--- src/rtl/prio_enc_bcd_scan.sv ---
// Priority encoder with a sequential binary-to-BCD converter
// and a time-multiplexed 4511-style 7-segment decimal display.
module prio_enc_bcd_scan #(
    parameter int N_IN     = 16,
    parameter int DIGITS   = 2,
    parameter int SCAN_DIV = 1000,
    parameter int LZB      = 1,
    localparam int IDX_W   = $clog2(N_IN)
) (
    input  logic              clk,
    input  logic              rst,
    input  logic              ei_n,
    input  logic [N_IN-1:0]   in_n,
    input  logic              le,
    input  logic              bi_n,
    input  logic              lt_n,
    output logic [IDX_W-1:0]  code,
    output logic              gs_n,
    output logic              eo_n,
    output logic              busy,
    output logic [7:0]        seg,
    output logic [DIGITS-1:0] dig_n
);

    localparam int BW = 4 * DIGITS;
    localparam int CW = $clog2(IDX_W + 1);
    localparam int SW = $clog2(SCAN_DIV);
    localparam int PW = (DIGITS > 1) ? $clog2(DIGITS) : 1;

    if (10 ** DIGITS < N_IN) begin : g_chk
        $error("DIGITS too small to show N_IN-1");
    end

    typedef enum logic [1:0] {
        IDLE,
        SHIFT,
        LOAD
    } state_t;

    state_t          state;
    state_t          state_nxt;
    logic            hit;
    logic [IDX_W-1:0] win;
    logic [IDX_W-1:0] sh;
    logic [BW-1:0]   bcd;
    logic [BW-1:0]   adj;
    logic [BW-1:0]   disp;
    logic            cap_gs;
    logic [CW-1:0]   bit_cnt;
    logic [SW-1:0]   cnt;
    logic [PW-1:0]   ptr;
    logic [DIGITS-1:0] blank;
    logic [3:0]      cur;
    logic            cur_blank;
    logic [7:0]      seg_nxt;
    logic [DIGITS-1:0] dig_nxt;

    function automatic logic [6:0] dec(input logic [3:0] v);
        case (v)
            4'd0:    dec = 7'h3F;
            4'd1:    dec = 7'h06;
            4'd2:    dec = 7'h5B;
            4'd3:    dec = 7'h4F;
            4'd4:    dec = 7'h66;
            4'd5:    dec = 7'h6D;
            4'd6:    dec = 7'h7C;
            4'd7:    dec = 7'h07;
            4'd8:    dec = 7'h7F;
            4'd9:    dec = 7'h67;
            default: dec = 7'h00;
        endcase
    endfunction

    // Ascending scan so the highest low line wins.
    always_comb begin
        hit = 1'b0;
        win = '0;
        for (int i = 0; i < N_IN; i++) begin
            if (!in_n[i]) begin
                hit = 1'b1;
                win = IDX_W'(i);
            end
        end
    end

    always_ff @(posedge clk) begin
        if (rst) begin
            code <= '0;
            gs_n <= 1'b1;
            eo_n <= 1'b1;
        end else if (ei_n) begin
            code <= '0;
            gs_n <= 1'b1;
            eo_n <= 1'b1;
        end else if (!hit) begin
            code <= '0;
            gs_n <= 1'b1;
            eo_n <= 1'b0;
        end else begin
            code <= win;
            gs_n <= 1'b0;
            eo_n <= 1'b1;
        end
    end

    always_ff @(posedge clk) begin
        if (rst) state <= IDLE;
        else     state <= state_nxt;
    end

    always_comb begin
        state_nxt = state;
        unique case (state)
            IDLE:    if (!le) state_nxt = SHIFT;
            SHIFT:   if (bit_cnt == CW'(IDX_W - 1)) state_nxt = LOAD;
            LOAD:    state_nxt = IDLE;
            default: state_nxt = IDLE;
        endcase
    end

    always_comb begin
        adj = bcd;
        for (int k = 0; k < DIGITS; k++) begin
            if (bcd[4*k +: 4] >= 4'd5) adj[4*k +: 4] = bcd[4*k +: 4] + 4'd3;
        end
    end

    // An all-ones nibble is out of the 0-9 range and decodes dark.
    always_ff @(posedge clk) begin
        if (rst) begin
            sh      <= '0;
            bcd     <= '0;
            cap_gs  <= 1'b1;
            bit_cnt <= '0;
            disp    <= '1;
        end else begin
            case (state)
                IDLE: if (!le) begin
                    sh      <= code;
                    bcd     <= '0;
                    cap_gs  <= gs_n;
                    bit_cnt <= '0;
                end
                SHIFT: begin
                    {bcd, sh} <= {adj, sh} << 1;
                    bit_cnt   <= bit_cnt + 1'b1;
                end
                LOAD: if (!le) disp <= cap_gs ? '1 : bcd;
                default: ;
            endcase
        end
    end

    assign busy = (state == SHIFT) || (state == LOAD);

    always_ff @(posedge clk) begin
        if (rst) begin
            cnt <= '0;
            ptr <= '0;
        end else if (cnt == SW'(SCAN_DIV - 1)) begin
            cnt <= '0;
            ptr <= (ptr == PW'(DIGITS - 1)) ? '0 : ptr + 1'b1;
        end else begin
            cnt <= cnt + 1'b1;
        end
    end

    always_comb begin
        logic zhi;
        zhi   = 1'b1;
        blank = '0;
        for (int i = DIGITS - 1; i >= 0; i--) begin
            zhi      = zhi && (disp[4*i +: 4] == 4'd0);
            blank[i] = (LZB != 0) && zhi && (i != 0);
        end
    end

    always_comb begin
        cur       = 4'hF;
        cur_blank = 1'b1;
        dig_nxt   = '1;
        for (int i = 0; i < DIGITS; i++) begin
            if (ptr == PW'(i)) begin
                cur        = disp[4*i +: 4];
                cur_blank  = blank[i];
                dig_nxt[i] = 1'b0;
            end
        end
        seg_nxt = 8'h00;
        if (cnt == '0)     dig_nxt = '1;
        else if (!lt_n)    seg_nxt = 8'h7F;
        else if (!bi_n)    seg_nxt = 8'h00;
        else if (!cur_blank) seg_nxt = {1'b0, dec(cur)};
    end

    always_ff @(posedge clk) begin
        if (rst) begin
            seg   <= 8'h00;
            dig_n <= '1;
        end else begin
            seg   <= seg_nxt;
            dig_n <= dig_nxt;
        end
    end

endmodule

--- config.mk ---
export PLATFORM = asap7
export DESIGN_NAME = prio_enc_bcd_scan
export DESIGN_NICKNAME = d
export VERILOG_FILES = /design/src/rtl/prio_enc_bcd_scan.sv
export SDC_FILE = /design/constraint.sdc
export NUM_CORES = 1
export LEC_CHECK = 0
export BUFFER_PORTS_ARGS = -buffer_cell BUFx4_ASAP7_75t_R
export CAP_MARGIN = 5
export CELL_PAD_IN_SITES_DETAIL_PLACEMENT = 0
export CELL_PAD_IN_SITES_GLOBAL_PLACEMENT = 1
export CORE_ASPECT_RATIO = 0.8
export CORE_MARGIN = 2.5
export CORE_UTILIZATION = 49
export CORNER = BC
export DETAILED_ROUTE_END_ITERATION = 6
export PLACE_DENSITY_LB_ADDON = 0.1
export SLEW_MARGIN = 30
export SYNTH_ARGS = -nofsm -noshare
export SYNTH_HDL_FRONTEND = slang
export SYNTH_SLANG_ARGS = --single-unit
--- constraint.sdc ---
# times in ps, capacitances in fF
create_clock -name clk -period 550 [get_ports clk]
set_input_delay 110 -clock clk [delete_from_list [all_inputs] [get_ports clk]]
set_output_delay 110 -clock clk [all_outputs]
set_load 0.5 [all_outputs]
--- asap7_excerpts/config.mk ---
# From asap7/config.mk (excerpt)
# A value set with ?= is a default, which the design's own settings replace.
export DONT_USE_CELLS          = *x1p*_ASAP7* *xp*_ASAP7*
export DONT_USE_CELLS          += SDF* ICG*
export IO_PLACER_H             ?= M4
export IO_PLACER_V             ?= M5
export MIN_ROUTING_LAYER       ?= M2
export MIN_CLK_ROUTING_LAYER   ?= M4
export MAX_ROUTING_LAYER       ?= M7
--- asap7_excerpts/tech.lef ---
# From asap7/lef/asap7_tech_1x_201209.lef (excerpt)
LAYER M1
  TYPE ROUTING ;
  DIRECTION VERTICAL ;
  PITCH 0.036 ;
  WIDTH 0.018 ;
END M1
LAYER M2
  TYPE ROUTING ;
  DIRECTION HORIZONTAL ;
  WIDTH 0.018 ;
  PITCH 0.045 0.036 ;
END M2
LAYER M3
  TYPE ROUTING ;
  DIRECTION VERTICAL ;
  PITCH 0.036 ;
  WIDTH 0.018 ;
END M3
LAYER M4
  TYPE ROUTING ;
  DIRECTION HORIZONTAL ;
  PITCH 0.048 ;
  WIDTH 0.024 ;
END M4
LAYER M5
  TYPE ROUTING ;
  DIRECTION VERTICAL ;
  PITCH 0.048 ;
  WIDTH 0.024 ;
END M5
LAYER M6
  TYPE ROUTING ;
  DIRECTION HORIZONTAL ;
  PITCH 0.064 ;
  WIDTH 0.032 ;
END M6
LAYER M7
  TYPE ROUTING ;
  DIRECTION VERTICAL ;
  PITCH 0.064 ;
  WIDTH 0.032 ;
  TYPE ROUTING ;
  DIRECTION VERTICAL ;
END M7
# From asap7/lef/asap7sc7p5t_28_R_1x_220121a.lef (excerpt)
SITE asap7sc7p5t
  CLASS CORE ;
  SIZE 0.054 BY 0.270 ;
END asap7sc7p5t
--- asap7_excerpts/setRC.tcl ---
# From asap7/setRC.tcl (excerpt)
# Resistance in kohm and capacitance in fF, per um of wire. Final timing uses extracted values instead.
set_layer_rc -layer M2 -resistance 4.62311E-02 -capacitance 1.84542E-01
set_layer_rc -layer M3 -resistance 3.63251E-02 -capacitance 1.53955E-01
set_layer_rc -layer M4 -resistance 2.03083E-02 -capacitance 1.89434E-01
set_layer_rc -layer M5 -resistance 1.93005E-02 -capacitance 1.71593E-01
set_layer_rc -layer M6 -resistance 1.18619E-02 -capacitance 1.76146E-01
set_layer_rc -layer M7 -resistance 1.25311E-02 -capacitance 1.47030E-01
set_wire_rc -signal -resistance 3.23151E-02 -capacitance 1.73323E-01
set_wire_rc -clock -resistance 5.13971E-02 -capacitance 1.44549E-01
--- asap7_excerpts/cells.lib ---
/* Parts of the Liberty data used for synthesis and timing (excerpt, values as in the source).
   Cells: for some kinds of gate, the type with the most total area after synthesis of the first
   run. It also covers part of the worst setup path after layout of the first run. Some of that
   path's arcs have their delay table, in full. Units and nominal conditions, the same in each file,
   are given once. Other cells, attributes and tables are omitted. */
/* asap7/lib/NLDM/asap7sc7p5t_AO_RVT_FF_nldm_211120.lib.gz */
library (asap7sc7p5t_AO_RVT_FF_nldm_211120) {
  delay_model : table_lookup;
  capacitive_load_unit (1,ff);
  leakage_power_unit : "1pW";
  time_unit : "1ps";
  voltage_unit : "1V";
  nom_temperature : 0;
  nom_voltage : 0.77;
  operating_conditions (PVT_0P77V_0C) {
    process : 1;
    temperature : 0;
    voltage : 0.77;
  }
  cell (AO21x1_ASAP7_75t_R) {
    area : 0.08748;
    leakage_power () {
      value : 82.0151;
    }
    pin (Y) {
      direction : output;
      function : "(A1 * A2) + (B)";
    }
    pin (A1) {
      direction : input;
      capacitance : 0.620008;
      rise_capacitance : 0.620008;
      fall_capacitance : 0.611597;
    }
    pin (A2) {
      direction : input;
      capacitance : 0.634173;
      rise_capacitance : 0.634173;
      fall_capacitance : 0.634001;
    }
    pin (B) {
      direction : input;
      capacitance : 0.634463;
      rise_capacitance : 0.626818;
      fall_capacitance : 0.634463;
    }
  }
}
/* asap7/lib/NLDM/asap7sc7p5t_INVBUF_RVT_FF_nldm_220122.lib.gz */
library (asap7sc7p5t_INVBUF_RVT_FF_nldm_211120) {
  lu_table_template (delay_template_7x7_x1) {
    variable_1 : input_net_transition;
    variable_2 : total_output_net_capacitance;
  }
  cell (BUFx4_ASAP7_75t_R) {
    area : 0.10206;
    pin (Y) {
      direction : output;
      function : "A";
      timing () {
        related_pin : "A";
        timing_sense : positive_unate;
        timing_type : combinational;
        cell_rise (delay_template_7x7_x1) {
          index_1 ("5, 10, 20, 40, 80, 160, 320");
          index_2 ("2.88, 5.76, 11.52, 23.04, 46.08, 92.16, 184.32");
          values ( \
            "17.9418, 20.6091, 25.1072, 33.219, 48.7811, 79.6383, 141.174", \
            "19.4929, 22.2241, 26.7628, 34.855, 50.4022, 81.2992, 142.764", \
            "22.6094, 25.2545, 29.7397, 37.8495, 53.421, 84.278, 145.832", \
            "27.7883, 30.476, 35.002, 43.107, 58.6292, 89.4103, 150.934", \
            "34.7753, 37.6131, 42.2646, 50.5174, 65.9695, 96.7845, 158.318", \
            "43.6238, 46.7362, 51.6279, 59.911, 75.4447, 106.239, 167.872", \
            "54.4614, 57.9455, 63.2893, 71.9323, 87.4687, 118.128, 179.494" \
          );
        }
      }
    }
    pin (A) {
      direction : input;
      capacitance : 0.581966;
      rise_capacitance : 0.581966;
      fall_capacitance : 0.581489;
    }
  }
}
/* asap7/lib/NLDM/asap7sc7p5t_SIMPLE_RVT_FF_nldm_211120.lib.gz */
library (asap7sc7p5t_SIMPLE_RVT_FF_nldm_250407) {
  lu_table_template (delay_template_7x7) {
    variable_1 : input_net_transition;
    variable_2 : total_output_net_capacitance;
  }
  cell (NAND2x1_ASAP7_75t_R) {
    area : 0.08748;
    cell_leakage_power : 73.0228;
    leakage_power () {
      value : 73.0228;
    }
    pin (Y) {
      direction : output;
      function : "(!A) + (!B)";
    }
    pin (A) {
      direction : input;
      capacitance : 1.07898;
      rise_capacitance : 1.07898;
      fall_capacitance : 1.04531;
    }
    pin (B) {
      direction : input;
      capacitance : 1.08055;
      rise_capacitance : 1.07894;
      fall_capacitance : 1.08055;
    }
  }
  cell (XOR2x2_ASAP7_75t_R) {
    area : 0.16038;
    pin (Y) {
      direction : output;
      function : "(A * !B) + (!A * B)";
      timing () {
        related_pin : "A";
        timing_sense : non_unate;
        timing_type : combinational;
        cell_rise (delay_template_7x7) {
          index_1 ("5, 10, 20, 40, 80, 160, 320");
          index_2 ("1.44, 2.88, 5.76, 11.52, 23.04, 46.08, 92.16");
          values ( \
            "23.4709, 26.0977, 30.5693, 38.6187, 54.0005, 84.4399, 145.205", \
            "24.9618, 27.5928, 32.0635, 40.1134, 55.4939, 85.9426, 146.701", \
            "27.5547, 30.1879, 34.6614, 42.7134, 58.1006, 88.5449, 149.304", \
            "31.3886, 34.001, 38.463, 46.5056, 61.9142, 92.3565, 153.093", \
            "37.0121, 39.6316, 44.0942, 52.1406, 67.5065, 97.9539, 158.701", \
            "45.4209, 48.0438, 52.5235, 60.5976, 75.9754, 106.402, 167.142", \
            "58.165, 60.816, 65.3113, 73.4073, 88.825, 119.302, 180.009" \
          );
        }
      }
    }
    pin (A) {
      direction : input;
      capacitance : 0.995826;
      rise_capacitance : 0.918719;
      fall_capacitance : 0.995826;
    }
    pin (B) {
      direction : input;
      capacitance : 1.08174;
      rise_capacitance : 1.08174;
      fall_capacitance : 1.0752;
    }
  }
}
/* asap7/lib/NLDM/asap7sc7p5t_SEQ_RVT_FF_nldm_220123.lib */
library (asap7sc7p5t_SEQ_RVT_FF_nldm_220123) {
  cell (DFFHQNx1_ASAP7_75t_R) {
    area : 0.2916;
    leakage_power () {
      value : 150.698;
    }
    pin (QN) {
      direction : output;
      function : "IQN";
    }
    pin (CLK) {
      direction : input;
      capacitance : 0.52201;
      rise_capacitance : 0.517449;
      fall_capacitance : 0.52201;
    }
    pin (D) {
      direction : input;
      capacitance : 0.62135;
      rise_capacitance : 0.62135;
      fall_capacitance : 0.619256;
    }
    ff (IQN,IQNN) {
      clocked_on : "CLK";
      next_state : "!D";
    }
  }
}
* After elaboration in Yosys (flattened, before gate mapping)
Memory sizes are Yosys's and may differ from the RTL's. Cells that the tools add are included.
Word-level totals: bits in registers 53, ROM bits 112, bits of input ports 22, logic and storage cells 99, memories kept 1
Cells by class: add/subtract/negate cells 5, order comparisons 2, eq/ne operators 6, muxes and demuxes 53, bitwise operators 4, reduce and logical (&&, ||, !) cells 14
Memories:
- (name not given) | depth 16, bits a word 7, rd ports 1, clocked after Yosys merged registers in 0, wr ports 0, RTL line 59 | case (v)
Operators with widths (count):
- $mux W4 | 14
- $mux W1 | 23
- $mux W7 | 3
- $mux W8 | 2
- $pmux W8 S2 | 1
- $add A10 B1 Y10 const B | 1
- $eq A10 B10 Y1 const B | 1
- $logic_not A10 Y1 | 1
- $mux W3 | 3
- $ge A4 B3 Y1 const B | 2
- $mux W2 | 4
- $pmux W4 S2 | 1
- $reduce_and A2 Y1 | 4
- $pmux W3 S2 | 1
- $reduce_or A2 Y1 | 3
- $add A4 B2 Y4 const B | 1
- $logic_not A4 Y1 | 1
- $ne A2 B2 Y1 const B | 2
- $not A1 Y1 | 4
- $pmux W2 S2 | 1
- $reduce_or A4 Y1 | 1
- $add A3 B1 Y3 const B | 1
- $add A3 B2 Y3 const B | 1
- $eq A3 B2 Y1 const B | 1
- other kinds (7) | 7

* Longest topological paths before layout
Gate-level depths: netlist of the first run.
depth after elaboration 18, mapped depth 7

* Least setup slack after synthesis of the first run
Ideal clock, no wire load.
path type input port to flip-flop, start input port in_n[14], end register code[0], setup time 10.1 ps, arrival time 236.6 ps, data required time 539.9 ps, setup slack 303.3 ps, stages on the path 5, cell sequence AND4x1 -> AND5x1 -> AND3x1 -> NOR3x1 -> OA211x2
Between the ends: word-level cells in the longest chain between the ends 4, elaborated cells on any way between the ends 6, those cells by class 4 x mux; 1 x bitwise; 1 x reduce/logical
RTL lines:
- from (decl) | RTL line 13 | input logic [N_IN-1:0] in_n,
- $mux W1 (2 in a row) | RTL line 79 | if (!in_n[i]) begin
- $not A1 Y1 (no line)
- $reduce_or A3 Y1 (no line)
- to (signal assigned) | RTL line 100 | code <= win;
- to (decl) | RTL line 17 | output logic [IDX_W-1:0] code,
Several ways; a longest one is shown, not always the timed one. A chain may end at the register's enable or synchronous reset.

* Final worst setup path of the first run
start register state[1], end output port busy
Between the ends: word-level cells in the longest chain between the ends 2, elaborated cells on any way between the ends 3, those cells by class 2 x eq/ne; 1 x reduce/logical
RTL lines:
- from (decl) | RTL line 40 | state_t state;
- from (signal assigned) | RTL line 108 | else state <= state_nxt;
- $eq A2 B1 Y1 / $eq A2 B2 Y1 (equally long branches) | RTL line 154 | assign busy = (state == SHIFT) || (state == LOAD);
- $logic_or A1 B1 Y1 * | RTL line 154
- to (decl) | RTL line 20 | output logic busy,
Mark *: on every way between the ends. The rest lies on a longest branch, timed or not.

* Cells and area after synthesis of the first run, for the excerpt's cell types
Cells by type:
- DFFHQNx1 | count 52, area of all instances 15.163 µm²
- NAND2x1 | count 32, area of all instances 2.799 µm²
- AO21x1 | count 28, area of all instances 2.449 µm²
- XOR2x2 | count 3, area of all instances 0.481 µm²
- types not in the excerpt (26) | count 185, area of all instances 16.986 µm²
- total | count 300, area of all instances 37.879 µm²

* Slew, load and delay along the final worst setup path of the first run
With extracted wires. A load is pins plus wire; the timer also models wire resistance, so a delay can differ from the table's value at that load.
Launch: path type flip-flop to output port, launch clock arrival 41.4 ps
Arcs:
- DFFHQNx1 | timing arc CLK -> QN, edge in and out rise -> rise, input wire delay 0.0 ps, input slew 32.9 ps, fanout 10, load capacitance 8.35 fF, arc delay 64.5 ps
- XOR2x2 | timing arc A -> Y, edge in and out rise -> rise, input wire delay 0.6 ps, input slew 59.6 ps, fanout 1, load capacitance 1.06 fF, arc delay 33.4 ps
- BUFx4 | timing arc A -> Y, edge in and out rise -> rise, input wire delay 0.2 ps, input slew 8.6 ps, fanout 1, load capacitance 0.76 fF, arc delay 17.1 ps
End of the path: arrival time 157.2 ps, data required time 440.0 ps, setup slack 282.8 ps

==> results of run 1 <==
==> worst max-delay path, cell delays in order, from the launching register on <==
cell and delay (ps):
DFFHQNx1 64, XOR2x2 33, BUFx4 17
==> sequential cells by signal, summed over array words and instances, names as in the netlist, 2 cells and up <==
name     count
disp         8
cnt         10
state        2
bit_cnt      3
bcd          8
code         4
sh           4
seg          7
dig_n        2
==> metal layers <==
metal  track usage (%)  routed length, um
M6                   0                  0
M3                7.50                289
M4                2.16                 58
M5                1.48                 33
M2                10.5                298
M7                   0                  0
==> layout by cell type, fill, tap and decap left out, types with 7 or more instances in the layout <==
| master | synthesis | final |
|---|---|---|
| BUFx4 | 0 | 37 |
| AND2x2 | 14 | 14 |
| OR2x2 | 8 | 8 |
| OA211x2 | 13 | 13 |
| AO21x1 | 28 | 28 |
| INVx1 | 35 | 35 |
| OA21x2 | 10 | 10 |
| NAND2x1 | 32 | 32 |
| DFFHQNx1 | 52 | 52 |
| AOI21x1 | 14 | 14 |
| AND3x1 | 20 | 20 |
| AND4x1 | 7 | 7 |
| OR3x1 | 16 | 16 |
==> power groups by stage <==
stage                     Combinational (mW)  Clock (mW)  Sequential (mW)
after global placement                0.0344           0            0.156
after floorplan                       0.0224           0            0.155
after global routing                  0.0361      0.0915            0.151
after CTS                             0.0345      0.0876            0.151
final                                 0.0342      0.0860            0.151
after detailed placement              0.0345           0            0.156
==> layout make-up <==
type                            instances  area, um^2  share of cell area (%)
Inverter                               36        1.59                    3.68
Multi-Input combinational cell        197        20.1                    46.4
Clock buffer                            7       0.831                    1.92
Tap cell                               56        1.63                    3.78
Clock inverter                          1       0.102                   0.236
Timing Repair Buffer                   37        3.78                    8.74
Tie cell                                1      0.0437                   0.101
Sequential cell                        52        15.2                    35.1
==> stage by stage <==
stage / std cells / hold slack (ps)
floorplan: 300 / 34.1
global placement: 379 / 35.1
detailed placement: 379 / 35.3
CTS: 387 / 36.8
global route: 387 / 38.3
finish: 387 / 36.6
==> worst paths after layout <==
| path | startpoint | end | depth (start not counted) |
|---|---|---|---|
| setup reg to reg | state[1]$_SDFFE_PP0P_ | bcd[5]$_SDFFE_PP0P_ | 5 |
| hold / removal | bit_cnt[1]$_SDFFE_PP0P_ | bit_cnt[1]$_SDFFE_PP0P_ | 1 |
| hold reg to reg | bit_cnt[1]$_SDFFE_PP0P_ | bit_cnt[1]$_SDFFE_PP0P_ | 1 |
| setup / recovery | state[1]$_SDFFE_PP0P_ | busy | 2 |
==> cells by family after synthesis <==
group	after synthesis
and+or+nand+nor	106
other	1
buffers and inverters	50
AOI/OAI and AO/OA	85
DFF	52
xor gates and xnor gates	6
==> metrics.txt, run 1 <==
run status=complete, no violations; share of cells above drive strength 1=29.9%; Leak=27.1 nW; post-synthesis xor/xnor area fraction=2.54%; switching share of total power=24.5%; via count=2577; Synth Flop Type=DFFHQNx1; Routed Antenna Nets=0; setup TNS=0 ps; compound-cell area share of the yosys netlist=25.2%; count of cell types in the netlist=30; Clk network pwr share=31.7%; top-count cell post-synth=DFFHQNx1; Antenna diodes=0; YS warnings=1; Final period util=48.6%; Worst Setup Path Type=reg2out; skew final=4.37 ps; Root Driver=BUFx2; Slew HR=59.2%; Core Util, Final=58.5%; DRT Pass-1 Iters=2; Placed Area=42.3 um^2; Initial Util=51.3%; Die Footprint=191 um^2; Via density=6.66; worst-margin pin slew=130 ps; DRT iter0 DRCs=76; post-DR wirelength/cell=1.75 um; CTS Hold Bufs=0; P_int=0.204 mW; Final setup viols=0; post-CTS sizing=0; Die Wd=14.8 um; Post-CTS Setup Repair Bufs=0; H-tree depth=2; RSZ-0062 raised after global routing=false; Total GRT Usage=4.42%; Yosys reg bits=52; vias in the first global route=2418; reg-to-reg setup timing slack=348 ps; Post-Route WL=679 um; NetSw=0.0664 mW; peak supply drop=1.81 mV; Pwr Total=0.271 mW; drt drc=0; Achievable Freq=3740 MHz; FP Rows=28; Area contributors post-synth=DFFHQNx1 40%, NAND2x1 7.4%, AO21x1 6.5%; Post-Syn Nets=322; commonest cells in the netlist=52 x DFFHQNx1, 35 x INVx1, 32 x NAND2x1, 28 x AO21x1, 20 x AND3x1; clock latency on the worst-skew pair=43 ps; Final HPWL DP=551 um; TritonCTS clock tree=done; Syn Area/Cell=0.126 um^2; Synth Instances=300; fillers=408; total gr overflow=0; Post-synth ARST share=0%; Worst Setup End Kind=primary output; Final min period=267 ps; clock buffer depth=2; Sequential Power Share=55.6%; Sink Count=52; I/O pin count=39; Post-Syn Area=37.9 um^2; clk slew on worst S/H paths=33 ps; number of buffers created by CTS=5; total power divided by cell area=6270 nW/um^2; Final Hold Violating Endpoints=0; number of port buffers=37; Pins Over Slew Limit=0; Final GP Congestion=0.539; core area=73.9 um^2; critical-path maximum fanout=10; global-route wire length before repair=1.14 mm; Synth top area share=40.0%; P&R area growth vs syn=14.0%; largest family of logic cells by synthesized area=simple AND/OR/NAND/NOR gates; Simple-Gate Fraction of Synth Area=25.3%; post-synth top area cell=DFFHQNx1; HP Class=reg2reg; Comb pwr share=12.6%; Max-Cap Viols=0; adder-cell share of the synthesized area=0%; Final nets=352; Finished Cell Area=43.2 um^2; crit path DAT=157 ps; Place WS=270 ps; critical path startpoint category=flip-flop; final worst setup slack=283 ps; Req. time, crit path=440 ps; largest net degree at the start of global routing=22; Die H=12.9 um; post-synthesis sequential area ratio=40.0%
No activity file was read; power rests on OpenSTA's default activity.
==> run 2, diff against run 1 <==
--- a/config.mk
+++ b/config.mk
@@ -11,7 +11,7 @@
 export CELL_PAD_IN_SITES_GLOBAL_PLACEMENT = 1
 export CORE_ASPECT_RATIO = 0.8
 export CORE_MARGIN = 2.5
-export CORE_UTILIZATION = 49
+export CORE_UTILIZATION = 41
 export CORNER = BC
 export DETAILED_ROUTE_END_ITERATION = 6
 export PLACE_DENSITY_LB_ADDON = 0.1
==> constraint.sdc (replaced) <==
# times in ps, capacitances in fF
create_clock -name clk -period 220 [get_ports clk]
set_input_delay 44 -clock clk [delete_from_list [all_inputs] [get_ports clk]]
set_output_delay 44 -clock clk [all_outputs]
set_load 0.5 [all_outputs]
==> run 2 against run 1 <==
Compared with the run above:
- register-to-register slack lost 320 ps
- global-route usage shrank 0.32 points
- sequential share of layout area shrank 0.27 points
- hold slack lost 22 ps
- total power grew 130%
- first-iteration DRC count shrank 13%
- core utilization shrank 9.8 points
- count of clock-buffer cells in the layout shrank 2
- critical path type is now reg2reg
==> metrics.txt, run 2 (synthesis results as in run 1) <==
Pwr Total=0.624 mW (+130%); reg-to-reg setup timing slack=24 ps (-324 ps); Finished Cell Area=43.5 um^2 (+0.78%); critical path startpoint category=flip-flop; worst-margin pin slew=75.3 ps (-55.1 ps); Final min period=196 ps; Hold WS=14.2 ps (-22.5 ps); most common cell after layout, fill and taps aside=DFFHQNx1; WL M4=78 um (+34%); P&R area growth vs syn=14.9%; post-DR wirelength/cell=1.79 um (+1.9%); Root Driver=BUFx4; cell total after placement=391 (+3.2%); total gr overflow=0 (unchanged); clock latency on the worst-skew pair=44 ps (about the same); Worst Min Path Start=lt_n; Most flops, register=cnt; Via density=6.63 (-0.45%); Final period util=89.1%; Largest regs=cnt x10, bcd x8, disp x8; DRT iter0 DRCs=66 (-13%); Worst Setup Path Type=reg2reg; Worst Hold End=seg[0]$_SDFF_PP0_; global-route wire length before repair=1.16 mm (+1.6%); post-CTS sizing=0 (unchanged); Final GP Congestion=0.516 (-4.2%); Final Hold Violating Endpoints=0 (unchanged); Hold Path Cell Cnt=2 (+1); M2 WL=302 um (+1.3%); critical-path maximum fanout=5 (-5); share of cells above drive strength 1=30.5% (+0.63 points); final worst setup slack=23.9 ps (-259 ps); H-tree depth=2 (unchanged); total power divided by cell area=14300 nW/um^2 (+130%); Pins Over Slew Limit=0 (unchanged); via count=2625 (+1.9%); vias in the first global route=2449 (+1.3%); largest net degree at the start of global routing=15 (-32%); Final nets=358 (+1.7%); Initial Util=42.3% (-8.9 points); number of port buffers=37 (unchanged); Sink Count=52 (unchanged); CTS Hold Bufs=0 (unchanged); Slew HR=76.5% (+17 points); number of buffers created by CTS=5 (unchanged); Placed Area=43.0 um^2 (+1.8%); Die Footprint=214 um^2 (+12%); Antenna diodes=0 (unchanged); Die H=13.6 um (+5.7%); fillers=488 (+20%); Leak=27.5 nW (+1.5%); WL M3=303 um (+4.8%); Reg2Reg Depth=5 (unchanged); crit path DAT=233 ps (+75 ps); Post-CTS Setup Repair Bufs=0 (unchanged); TritonCTS clock tree=done; HP Class=in2reg; Req. time, crit path=257 ps (-183 ps); run status=complete, no violations; skew final=4.21 ps (-0.162 ps); Final setup viols=0 (unchanged); Worst Setup End Kind=flip-flop; clock buffer depth=2 (unchanged); RSZ-0062 raised after global routing=false; Core Util, Final=48.6% (-9.8 points); I/O pin count=39 (unchanged); Die Wd=15.7 um (+6.2%); CP Launch Point=cnt[1]$_SDFF_PP0_; Max-Cap Viols=0 (unchanged); core area=89.5 um^2 (+21%); commonest non-fill, non-tap cells in the layout=52 x DFFHQNx1, 42 x BUFx4, 35 x INVx1, 32 x NAND2x1, 28 x AO21x1; Total GRT Usage=4.10% (-0.32 points); Post-Route WL=708 um (+4.3%); Achievable Freq=5100 MHz; setup TNS=0 ps (unchanged); clk slew on worst S/H paths=23 ps (-10 ps); Reg-to-Reg End=cnt[9]$_SDFF_PP0_; Final HPWL DP=576 um (+4.6%); Place WS=15.3 ps (-255 ps); drt drc=0 (unchanged); max reg flops=10 (unchanged); worst reg2reg path startpoint=cnt[1]$_SDFF_PP0_; Non-Filler Instances=396 (+2.3%); DRT Pass-1 Iters=4 (+2); peak supply drop=3.72 mV (+110%); FP Rows=31 (+11%); Routed Antenna Nets=0 (unchanged)
[run 2: cell types whose count changed in the layout (fill, tap and decap cells not counted)]
cell    before  now
INVx5        1    0
BUFx12       2    0
BUFx4       37   42
BUFx3        0    5
BUFx6f       0    1
BUFx2        5    0
[run 2: worst max-delay path by stage]
| stage | end | slack (ps) | cells past startpoint |
|---|---|---|---|
| 4_1_cts | cnt[9]$_SDFF_PP0_ | 25 | 5 |
| 3_3_place_gp | code[0]$_SDFF_PP0_ | 18 | 6 |
| 5_1_grt | cnt[9]$_SDFF_PP0_ | 21 | 5 |
| 2_1_floorplan | cnt[9]$_SDFF_PP0_ | 25 | 5 |
| 3_5_place_dp | code[0]$_SDFF_PP0_ | 15 | 6 |
| 6_report | cnt[9]$_SDFF_PP0_ | 24 | 5 |
[run 2: cell type report]
| class | instances | area (um^2) | area share, % |
|---|---|---|---|
| Clock buffer | 5 | 0.510 | 1.17 |
| Inverter | 36 | 1.59 | 3.65 |
| Multi-Input combinational cell | 197 | 20.1 | 46.1 |
| Sequential cell | 52 | 15.2 | 34.8 |
| Tap cell | 62 | 1.81 | 4.15 |
| Tie cell | 1 | 0.0437 | 0.100 |
| Timing Repair Buffer | 43 | 4.36 | 10.0 |
[run 2: layer usage]
metal / vias to the layer above / track usage [%] / part of all wire, %
M7: - / 0 / 0
M6: 0 / 0 / 0
M5: 0 / 1.03 / 3.2
M4: 27 / 2.63 / 11
M3: 120 / 7.24 / 43
M2: 1379 / 9.21 / 43
M1: 1099 / - / -
[run 2: worst max-delay path, stage by stage, from the launching register on]
cell,delay (ps)
DFFHQNx1,51
OR5x1,43
OR3x1,31
OR3x1,26
XOR2x2,25
AND2x2,14
[run 2: report_power, final]
group	leakage, nW	internal [mW]	switching, mW
combinational	19.2	0.0477	0.0407
clock	0.381	0.0554	0.104
sequential	8.01	0.367	0.00885
==> run 3, diff against run 2 <==
--- a/config.mk
+++ b/config.mk
@@ -5,7 +5,7 @@
 export SDC_FILE = /design/constraint.sdc
 export NUM_CORES = 1
 export LEC_CHECK = 0
-export BUFFER_PORTS_ARGS = -buffer_cell BUFx4_ASAP7_75t_R
+export BUFFER_PORTS_ARGS = -buffer_cell BUFx2_ASAP7_75t_R
 export CAP_MARGIN = 5
 export CELL_PAD_IN_SITES_DETAIL_PLACEMENT = 0
 export CELL_PAD_IN_SITES_GLOBAL_PLACEMENT = 1
@@ -14,7 +14,7 @@
 export CORE_UTILIZATION = 41
 export CORNER = BC
 export DETAILED_ROUTE_END_ITERATION = 6
-export PLACE_DENSITY_LB_ADDON = 0.1
+export PLACE_DENSITY = 0.87
 export SLEW_MARGIN = 30
 export SYNTH_ARGS = -nofsm -noshare
 export SYNTH_HDL_FRONTEND = slang
==> run 3 against run 2 <==
Compared with the run above:
- clock skew shrank 1.3 ps
- core utilization shrank 0.57 points
- global-route usage is essentially flat
- sequential cell count is the same
- hold slack lost 0.53 ps
- via count is essentially flat
- sequential power is essentially flat
- critical path type unchanged
- critical endpoint unchanged
- largest cell class unchanged
==> metrics.txt, run 3 (synthesis results as in run 1) <==
global-route wire length before repair=1.16 mm (unchanged); total gr overflow=0 (unchanged); Final Hold Violating Endpoints=0 (unchanged); Pwr Total=0.704 mW (+13%); Largest regs=cnt x10, bcd x8, disp x8; Slew HR=76.6% (+0.094 points); Leak=26.7 nW (-3.2%); worst reg2reg path startpoint=cnt[4]$_SDFF_PP0_; H-tree depth=2 (unchanged); post-CTS sizing=0 (unchanged); max reg flops=10 (unchanged); Initial Util=42.3% (unchanged); Final min period=196 ps (+0.0287 ps); Worst Min Path Start=lt_n; clock buffer depth=2 (unchanged); Die Footprint=214 um^2 (unchanged); final worst setup slack=23.9 ps (-0.0287 ps); Clk network pwr share=35.4% (+9.8 points); skew final=2.93 ps (-1.28 ps); I/O pin count=39 (unchanged); Worst Setup End Kind=flip-flop; commonest non-fill, non-tap cells in the layout=52 x DFFHQNx1, 37 x BUFx2, 35 x INVx1, 32 x NAND2x1, 28 x AO21x1; RSZ-0062 raised after global routing=false; DRT Pass-1 Iters=4 (unchanged); Final GP Congestion=0.531 (+2.8%); via count=2624 (-0.038%); Sink Count=52 (unchanged); share of cells above drive strength 1=31.2% (+0.62 points); Worst Setup Path Type=reg2reg; Comb pwr share=11.3% (-2.9 points); Hold WS=13.6 ps (-0.532 ps); Die H=13.6 um (unchanged); peak supply drop=8.84 mV (+140%); total power divided by cell area=16400 nW/um^2 (+14%); Final setup viols=0 (unchanged); DRT iter0 DRCs=58 (-12%); P_int=0.528 mW (+12%); run status=complete, no violations; clock latency on the worst-skew pair=44 ps (about the same); Routed Antenna Nets=0 (unchanged); Post-Route WL=702 um (-0.85%); Final period util=89.1% (about the same); Post-CTS Setup Repair Bufs=0 (unchanged); FP Rows=31 (unchanged); HP Class=in2reg; fillers=474 (-2.9%); number of buffers created by CTS=5 (unchanged); most common cell after layout, fill and taps aside=DFFHQNx1; Place WS=17.4 ps (+2.12 ps); Die Wd=15.7 um (unchanged); critical path startpoint category=flip-flop; switching share of total power=25.1% (+0.45 points); clk slew on worst S/H paths=23 ps (about the same); Final nets=358 (unchanged); crit path DAT=234 ps (about the same); largest net degree at the start of global routing=18 (+3); post-DR wirelength/cell=1.76 um (-1.6%); Final HPWL DP=555 um (-3.8%); critical-path maximum fanout=4 (-1); drt drc=0 (unchanged); Max-Cap Viols=0 (unchanged); P&R area growth vs syn=13.6%; Req. time, crit path=258 ps (about the same); Pins Over Slew Limit=0 (unchanged); Most flops, register=cnt; Achievable Freq=5100 MHz (about the same); Sequential Power Share=53.3% (-7.0 points); setup TNS=0 ps (unchanged); NetSw=0.177 mW (+15%); core area=89.5 um^2 (unchanged); CTS Hold Bufs=0 (unchanged); CP Launch Point=cnt[4]$_SDFF_PP0_; Via density=6.58 (-0.79%); Total GRT Usage=4.10% (about the same); worst-margin pin slew=75.0 ps (-0.300 ps); number of port buffers=37 (unchanged); Root Driver=BUFx4; TritonCTS clock tree=done; Antenna diodes=0 (unchanged); vias in the first global route=2526 (+3.1%)
run 3: cell count changes in the layout (fill, tap and decap cells not counted), sizes merged:
cell  before  now
INV       36   38
BUF       48   49
run 3: worst paths after layout:
kind | depth (start not counted) | slack (ps) | end
setup / recovery | 5 | 24 | cnt[9]$_SDFF_PP0_
hold / removal | 2 | 14 | seg[2]$_SDFF_PP0_
setup reg to reg | 5 | 24 | cnt[9]$_SDFF_PP0_
hold reg to reg | 1 | 36 | bit_cnt[2]$_SDFFE_PP0P_
run 3: power groups by stage:
stage	Sequential (mW)	Clock (mW)	Combinational, mW
3_3_place_gp	0.390	0	0.0798
2_1_floorplan	0.388	0	0.0559
3_5_place_dp	0.390	0	0.0802
6_report	0.375	0.250	0.0795
5_1_grt	0.376	0.263	0.0846
4_1_cts	0.375	0.252	0.0804
run 3: critical path, cell delays in order, from the launching register on:
cell	delay, ps
DFFHQNx1	49
OR5x1	45
OR3x1	31
OR3x1	26
XOR2x2	25
AND2x2	14
run 3: through the flow:
step | instances | instance area, um^2 | util [%]
finish | 399 | 43.0 | 48.1
global route | 399 | 43.0 | 48.1
CTS | 399 | 43.0 | 48.1
detailed placement | 391 | 41.9 | 46.8
global placement | 391 | 41.9 | 46.8
floorplan | 300 | 37.9 | -
run 3: cell type report:
type	instances	area (um^2)	share of cell area, %
clock buffer	6	0.948	2.20
clock inverter	2	0.190	0.441
inverter	36	1.59	3.69
multi-input combinational	197	20.1	46.6
sequential	52	15.2	35.2
tap	62	1.81	4.20
tie	1	0.0437	0.102
timing repair buffer	43	3.22	7.49
run 3: metal layers:
metal  share of wire (%)  routed length (um)  GRT usage [%]
M2                    40                 282           8.67
M3                    43                 302           7.25
M4                    15                 102           3.22
M5                   2.0                  14           1.05
M6                     0                   0              0
M7                     0                   0              0
